--- config.mk ---
export PLATFORM = ihp-sg13g2
export DESIGN_NAME = mem_bist_march_ctrl
export DESIGN_NICKNAME = d
export VERILOG_FILES = /design/src/rtl/mem_bist_march_ctrl.sv
export SDC_FILE = /design/constraint.sdc
export NUM_CORES = 1
export LEC_CHECK = 0
export BUFFER_PORTS_ARGS = -buffer_cell sg13g2_buf_4
export CORE_MARGIN = 20
export CORE_UTILIZATION = 41
export CTS_BUF_LIST = sg13g2_buf_8
export DETAILED_ROUTE_END_ITERATION = 16
export PLACE_DENSITY = 0.72
export SYNTH_ARGS = -nofsm -noshare
export SYNTH_HDL_FRONTEND = slang
export SYNTH_SLANG_ARGS = --single-unit
--- constraint.sdc ---
create_clock -name bist_clk -period 2.04 [get_ports bist_clk]
set_input_delay 0.408 -clock bist_clk [delete_from_list [all_inputs] [get_ports bist_clk]]
set_output_delay 0.408 -clock bist_clk [all_outputs]
set_load 0.1 [all_outputs]
--- src/rtl/mem_bist_march_ctrl.sv ---
// March C- BIST controller for a single-port memory macro.
// Drives one memory operation per cycle and checks read data through an RD_LAT-deep compare pipeline.
module mem_bist_march_ctrl #(
   parameter int                ADDR_W = 4,
   parameter int                DEPTH  = 16,
   parameter int                DATA_W = 64,
   parameter int                RD_LAT = 1,
   parameter logic [DATA_W-1:0] BG_PAT = DATA_W'({DATA_W{2'b01}}),
   parameter int                FCNT_W = 8
) (
   input  logic              bist_clk,
   input  logic              bist_reset_n,
   input  logic              bist_on,
   output logic              bist_en,
   output logic              bist_we,
   output logic [ADDR_W-1:0] bist_addr,
   output logic [DATA_W-1:0] bist_wr_data,
   input  logic [DATA_W-1:0] bist_rd_data,
   output logic              bist_busy,
   output logic              bist_done,
   output logic              bist_fail,
   output logic [ADDR_W-1:0] bist_fail_addr,
   output logic [FCNT_W-1:0] bist_fail_cnt
);

   localparam logic [ADDR_W-1:0] LAST_ADDR  = ADDR_W'(DEPTH - 1);
   localparam logic [1:0]        FLUSH_LAST = 2'(RD_LAT - 1);

   typedef enum logic [1:0] {S_IDLE, S_RUN, S_FLUSH, S_DONE} state_t;

   state_t              state_q, state_d;
   logic [2:0]          elem_q, elem_d;
   logic                op_q, op_d;
   logic [ADDR_W-1:0]   addr_q, addr_d;
   logic [1:0]          flush_cnt_q, flush_cnt_d;
   logic                en_q, en_d;
   logic                we_q, we_d;
   logic [DATA_W-1:0]   wr_data_q, wr_data_d;
   logic [DATA_W-1:0]   rd_exp_q, rd_exp_d;
   logic                busy_q, busy_d;
   logic                done_q, done_d;
   logic                fail_q;
   logic [ADDR_W-1:0]   fail_addr_q;
   logic [FCNT_W-1:0]   fail_cnt_q;

   logic                last_op, desc, at_end, issue, start, abort, mismatch;

   logic                pipe_vld_q  [RD_LAT];
   logic [ADDR_W-1:0]   pipe_addr_q [RD_LAT];
   logic [DATA_W-1:0]   pipe_exp_q  [RD_LAT];

   // Elements 3 and 4 walk downwards; elements 0 and 5 have a single operation.
   assign desc    = (elem_q == 3'd3) || (elem_q == 3'd4);
   assign last_op = (elem_q == 3'd0) || (elem_q == 3'd5) || op_q;
   assign at_end  = desc ? (addr_q == '0) : (addr_q == LAST_ADDR);
   assign start   = (state_q == S_IDLE) && bist_on;
   assign abort   = ((state_q == S_RUN) || (state_q == S_FLUSH)) && !bist_on;

   always_comb begin
      state_d     = state_q;
      elem_d      = elem_q;
      op_d        = op_q;
      addr_d      = addr_q;
      flush_cnt_d = flush_cnt_q;
      issue       = 1'b0;
      en_d        = 1'b0;
      we_d        = 1'b0;
      wr_data_d   = '0;
      rd_exp_d    = '0;
      case (state_q)
         S_IDLE: begin
            if (bist_on) begin
               state_d = S_RUN;
               elem_d  = 3'd0;
               op_d    = 1'b0;
               addr_d  = '0;
               issue   = 1'b1;
            end
         end
         S_RUN: begin
            if (!bist_on) begin
               state_d = S_IDLE;
               elem_d  = 3'd0;
               op_d    = 1'b0;
               addr_d  = '0;
            end else if (!last_op) begin
               op_d  = 1'b1;
               issue = 1'b1;
            end else if (!at_end) begin
               op_d   = 1'b0;
               addr_d = desc ? (addr_q - ADDR_W'(1)) : (addr_q + ADDR_W'(1));
               issue  = 1'b1;
            end else if (elem_q == 3'd5) begin
               state_d     = S_FLUSH;
               addr_d      = '0;
               flush_cnt_d = 2'd0;
            end else begin
               elem_d = elem_q + 3'd1;
               op_d   = 1'b0;
               addr_d = ((elem_q == 3'd2) || (elem_q == 3'd3)) ? LAST_ADDR : '0;
               issue  = 1'b1;
            end
         end
         S_FLUSH: begin
            if (!bist_on) begin
               state_d = S_IDLE;
            end else if (flush_cnt_q == FLUSH_LAST) begin
               state_d = S_DONE;
            end else begin
               flush_cnt_d = flush_cnt_q + 2'd1;
            end
         end
         S_DONE: begin
            if (!bist_on) begin
               state_d = S_IDLE;
            end
         end
         default: state_d = S_IDLE;
      endcase
      // Op 0 of elements 1..5 is a read; everything else writes the complement of what was read.
      if (issue) begin
         en_d = 1'b1;
         if ((elem_d != 3'd0) && !op_d) begin
            rd_exp_d = ((elem_d == 3'd2) || (elem_d == 3'd4)) ? ~BG_PAT : BG_PAT;
         end else begin
            we_d      = 1'b1;
            wr_data_d = ((elem_d == 3'd1) || (elem_d == 3'd3)) ? ~BG_PAT : BG_PAT;
         end
      end
   end

   assign busy_d = (state_d == S_RUN) || (state_d == S_FLUSH);
   assign done_d = (state_d == S_DONE);

   always_ff @(posedge bist_clk or negedge bist_reset_n) begin
      if (!bist_reset_n) begin
         state_q     <= S_IDLE;
         elem_q      <= 3'd0;
         op_q        <= 1'b0;
         addr_q      <= '0;
         flush_cnt_q <= 2'd0;
         en_q        <= 1'b0;
         we_q        <= 1'b0;
         wr_data_q   <= '0;
         rd_exp_q    <= '0;
         busy_q      <= 1'b0;
         done_q      <= 1'b0;
      end else begin
         state_q     <= state_d;
         elem_q      <= elem_d;
         op_q        <= op_d;
         addr_q      <= addr_d;
         flush_cnt_q <= flush_cnt_d;
         en_q        <= en_d;
         we_q        <= we_d;
         wr_data_q   <= wr_data_d;
         rd_exp_q    <= rd_exp_d;
         busy_q      <= busy_d;
         done_q      <= done_d;
      end
   end

   genvar gi;
   for (gi = 0; gi < RD_LAT; gi++) begin : g_pipe
      if (gi == 0) begin : g_head
         always_ff @(posedge bist_clk or negedge bist_reset_n) begin
            if (!bist_reset_n) begin
               pipe_vld_q[0]  <= 1'b0;
               pipe_addr_q[0] <= '0;
               pipe_exp_q[0]  <= '0;
            end else begin
               pipe_vld_q[0]  <= en_q && !we_q && !abort;
               pipe_addr_q[0] <= addr_q;
               pipe_exp_q[0]  <= rd_exp_q;
            end
         end
      end else begin : g_tail
         always_ff @(posedge bist_clk or negedge bist_reset_n) begin
            if (!bist_reset_n) begin
               pipe_vld_q[gi]  <= 1'b0;
               pipe_addr_q[gi] <= '0;
               pipe_exp_q[gi]  <= '0;
            end else begin
               pipe_vld_q[gi]  <= pipe_vld_q[gi-1] && !abort;
               pipe_addr_q[gi] <= pipe_addr_q[gi-1];
               pipe_exp_q[gi]  <= pipe_exp_q[gi-1];
            end
         end
      end
   end

   assign mismatch = pipe_vld_q[RD_LAT-1] && (bist_rd_data != pipe_exp_q[RD_LAT-1]);

   always_ff @(posedge bist_clk or negedge bist_reset_n) begin
      if (!bist_reset_n) begin
         fail_q      <= 1'b0;
         fail_addr_q <= '0;
         fail_cnt_q  <= '0;
      end else if (start) begin
         fail_q      <= 1'b0;
         fail_addr_q <= '0;
         fail_cnt_q  <= '0;
      end else if (mismatch) begin
         fail_q <= 1'b1;
         if (!fail_q) begin
            fail_addr_q <= pipe_addr_q[RD_LAT-1];
         end
         if (fail_cnt_q != '1) begin
            fail_cnt_q <= fail_cnt_q + FCNT_W'(1);
         end
      end
   end

   assign bist_en        = en_q;
   assign bist_we        = we_q;
   assign bist_addr      = addr_q;
   assign bist_wr_data   = wr_data_q;
   assign bist_busy      = busy_q;
   assign bist_done      = done_q;
   assign bist_fail      = fail_q;
   assign bist_fail_addr = fail_addr_q;
   assign bist_fail_cnt  = fail_cnt_q;

endmodule
==> impl_results.md <==
- Outcome: finished clean
- Metal4 routing resource usage after global routing: 0
- Peak VDD IR: 2070 uV
- NumNets Final: 516
- Cell count of the worst reg-to-reg path: 8
- Antenna diode count: 0
- Grt ovf: 0
- Final worst-path setup slack: 364 ps
- Mux share of post-synthesis cell area: 0.0392
- Routed length per placed instance: 26.7 microns
- CP peak stage delay: 310 ps
- XOR/XNOR Fraction of Synth Area: 0.0215
- Max-Cap Viols: 0
- Pins over their slew limit: 0
- Startpoint of the most critical register-to-register path: pipe_exp_q[61]
- DRC violation count after routing: 0
- Leakage Power: 315 nW
- Critical path fanouts, max: 8
- WL final: 11.9 mm
- Post-placement setup slack: 190 ps
- Post-synth top area share: 0.415
- Number of global-route vias before repair: 2434
- Required time worst endpoint: 2080 ps
- Layout area overhead: 43.5%
- Gp weighted congestion: 0.620
- End of the critical path: bist_fail_cnt[3]
- Initial standard-cell utilization of the core: 0.432
- Clock transition at the registers of the reported paths: 30 ps
- Initial antenna violation count: 0
- Compound-Gate Fraction of Synth Area: 0.0838
- Largest area contributor in the synthesized netlist: sg13g2_dfrbpq_1
- Worst min-delay path class: register to register
- Most numerous cell on the critical path: sg13g2_nand4_1
- Power density cells: 301 nW/um^2
- Global-route wire length before repair: 17.2 mm
- Iteration-0 DRC Markers: 83
- Crit path launch type: primary input
- Worst setup path category: primary input to register
- Number of synthesis warnings: 1
- Gate family responsible for the most delay along the worst path: simple AND/OR/NAND/NOR gates
- DPL Wire Length: 10.5 mm
- Final number of setup-violating endpoints: 0
- TritonCTS Buffers: 9
- TritonCTS clock tree: built
- Total placed instance area: 6560 sq um
- Max stage delay cell, worst path: sg13g2_nand4_1
- Setup Buffers After CTS: 0
- Final critical delay including setup and external delays: 1680 ps
- Post-route design area: 6770 sq um
- Worst R2R Setup Slack: 410 ps
- Hold-fix buffers, CTS: 0
- DIE WIDTH: 147 microns
- Vertical die dimension: 147 microns
- Syn_nets: 398
- Sinks on Clock Net: 40
- Buffer and inverter count on the worst path: 2
- Crit share post-route: 0.821
- Peak Freq: 0.597 GHz
- Grt peak-use layer: Metal2
- Synthesized netlist cell count: 331
- Crit path cell chain: buf_4, and4_1, nand4_1, a22oi_1, nand4_1, nand3_1, buf_1, or3_1, a21oi_1
- Pin count of the biggest net entering global routing: 9
- Worst-skew pair later-pin latency: 170 ps
- R2r endpoint: bist_fail_cnt[3]
- IO buf count: 151
- Worst setup path startpoint: bist_rd_data[26]
- IO Count: 152
- Top cells by area, synth: sg13g2_dfrbpq_1 42%, sg13g2_buf_1 10%, sg13g2_nand3_1 3.3%
- Netlist Area Pre-Place: 4720 sq um
- Via density per instance: 5.55
- Floorplan core area: 10900 sq um
- First drt pass iteration count: 4
- Post-synthesis sequential area ratio: 0.415
- Total stage count of the critical path: 9
- Die area: 21700 sq um
- Arrival time of data at the critical path endpoint: 1720 ps
- Htree depth: 3
- Leading cell types by count after synthesis: 65 x sg13g2_buf_1, 40 x sg13g2_dfrbpq_1, 20 x sg13g2_nand2_1, 18 x sg13g2_nor2_1, 17 x sg13g2_nand3_1
- Hold_sp: rd_exp_q[61]
- Metal3 routing resource usage after global routing: 0.112
- Most frequently used cell type in the post-synthesis netlist: sg13g2_buf_1
- Max-fanout violation count: 0
- Endpoint kind of the worst setup timing path: register
- Setup TNS: 0 ps
- Root Buffer Master: sg13g2_buf_8
- Unrepaired setup endpoints after global routing: no
- Gates resized, CTS repair: 0
- Deepest clock path buffer count: 2
- Final Hold Fails: 0
- Well tap count: 0
- Basic-gate share of the synthesized area counting and, or, nand and nor cells: 0.309
- Layout cell share with drive strength beyond 1: 0.367
- Worst clock skew on the final layout: 3.15 ps
- Worst hold slack across all endpoints: 192 ps
- Number of synthesized register bits: 40
- Synth Area per Inst: 14.3 sq um
- Number of antenna-violating nets in the routed design: 0
- Main combinational cell family by area after synthesis: simple AND/OR/NAND/NOR gates
- Unique masters post-synth: 30
- GR Layer Usage Metal2: 0.186
- Max-slew headroom: 0.878
- Total power of the final layout: 2.04 mW
- Number of rows in the core area: 27
- Total global-route track usage: 0.0722
- Pin slew with the least headroom to its limit: 305 ps
- Vias: 2480
- Flip-flop cell with the highest count after synthesis: sg13g2_dfrbpq_1
-- where the power goes --
part / internal [mW] / total (mW) / switching, mW
clock: 0.323 / 0.512 / 0.188
sequential: 1.10 / 1.11 / 0.0186
combinational: 0.147 / 0.413 / 0.267
-- flip-flops by register name, summed over array words and instances, names as in the netlist, 2 cells and up --
name,cells
bist_fail_cnt,8
bist_addr,4
bist_fail_addr,4
pipe_addr_q,4
elem_q,3
bist_wr_data,2
flush_cnt_q,2
pipe_exp_q,2
rd_exp_q,2
state_q,2
-- worst min-delay path by stage --
stage                endpoint  slack, ps  cells past startpoint
4_1_cts        pipe_exp_q[62]        200                      0
5_1_grt        pipe_exp_q[62]        200                      0
2_1_floorplan  pipe_exp_q[61]        180                      0
3_5_place_dp   pipe_exp_q[62]        190                      0
6_report       pipe_exp_q[61]        190                      0
3_3_place_gp   pipe_exp_q[62]        190                      0
-- layout by cell type (no fill, tap or decap) --
| master | count |
|---|---|
| sg13g2_nor4_2 | 1 |
| sg13g2_and4_1 | 9 |
| sg13g2_nor2b_1 | 15 |
| sg13g2_nor2_2 | 1 |
| sg13g2_nand2_1 | 20 |
| sg13g2_or3_1 | 5 |
| sg13g2_dfrbpq_1 | 40 |
| sg13g2_nand2b_1 | 6 |
| sg13g2_nand3_1 | 17 |
| sg13g2_buf_4 | 151 |
| sg13g2_nor4_1 | 10 |
| sg13g2_a21o_1 | 1 |
| sg13g2_nand4_1 | 13 |
| sg13g2_buf_8 | 9 |
| sg13g2_nor2_1 | 18 |
| sg13g2_mux2_1 | 8 |
| sg13g2_xnor2_1 | 4 |
| sg13g2_o21ai_1 | 16 |
| sg13g2_xor2_1 | 3 |
| sg13g2_a22oi_1 | 11 |
| sg13g2_nand3b_1 | 3 |
| sg13g2_inv_1 | 14 |
| sg13g2_a21oi_1 | 13 |
| sg13g2_buf_1 | 26 |
| sg13g2_mux2_2 | 2 |
| sg13g2_and3_1 | 11 |
| sg13g2_or2_1 | 3 |
| sg13g2_and2_1 | 5 |
| sg13g2_nor3_1 | 12 |
-- per-layer routing --
metal / wire, microns / share of wire
Metal2: 6610 / 0.56
Metal3: 5200 / 0.44
Metal5: 0 / 0
Metal4: 99 / 0.0083
-- logic make-up (layout without fill, tap and decap cells) --
group / Yosys count / after routing
simple gates: 149 / 149
buf+inv: 84 / 200
compound gates: 41 / 41
flops: 40 / 40
mux: 10 / 10
xor+xnor: 7 / 7
-- metrics by stage --
step | utilization | std cells
2_1_floorplan | - | 331
3_3_place_gp | 0.600 | 438
3_5_place_dp | 0.600 | 438
4_1_cts | 0.619 | 447
5_1_grt | 0.619 | 447
6_report | 0.619 | 447
-- area by class of cell --
| type | instances | area (sq um) |
|---|---|---|
| inverters | 14 | 76.2 |
| fillers | 567 | 4160 |
| repair buffers | 177 | 2380 |
| flip-flops and latches | 40 | 1960 |
| clock buffers | 9 | 212 |
| multi-input cells | 207 | 2140 |
Power figures use the tool's default switching activity.
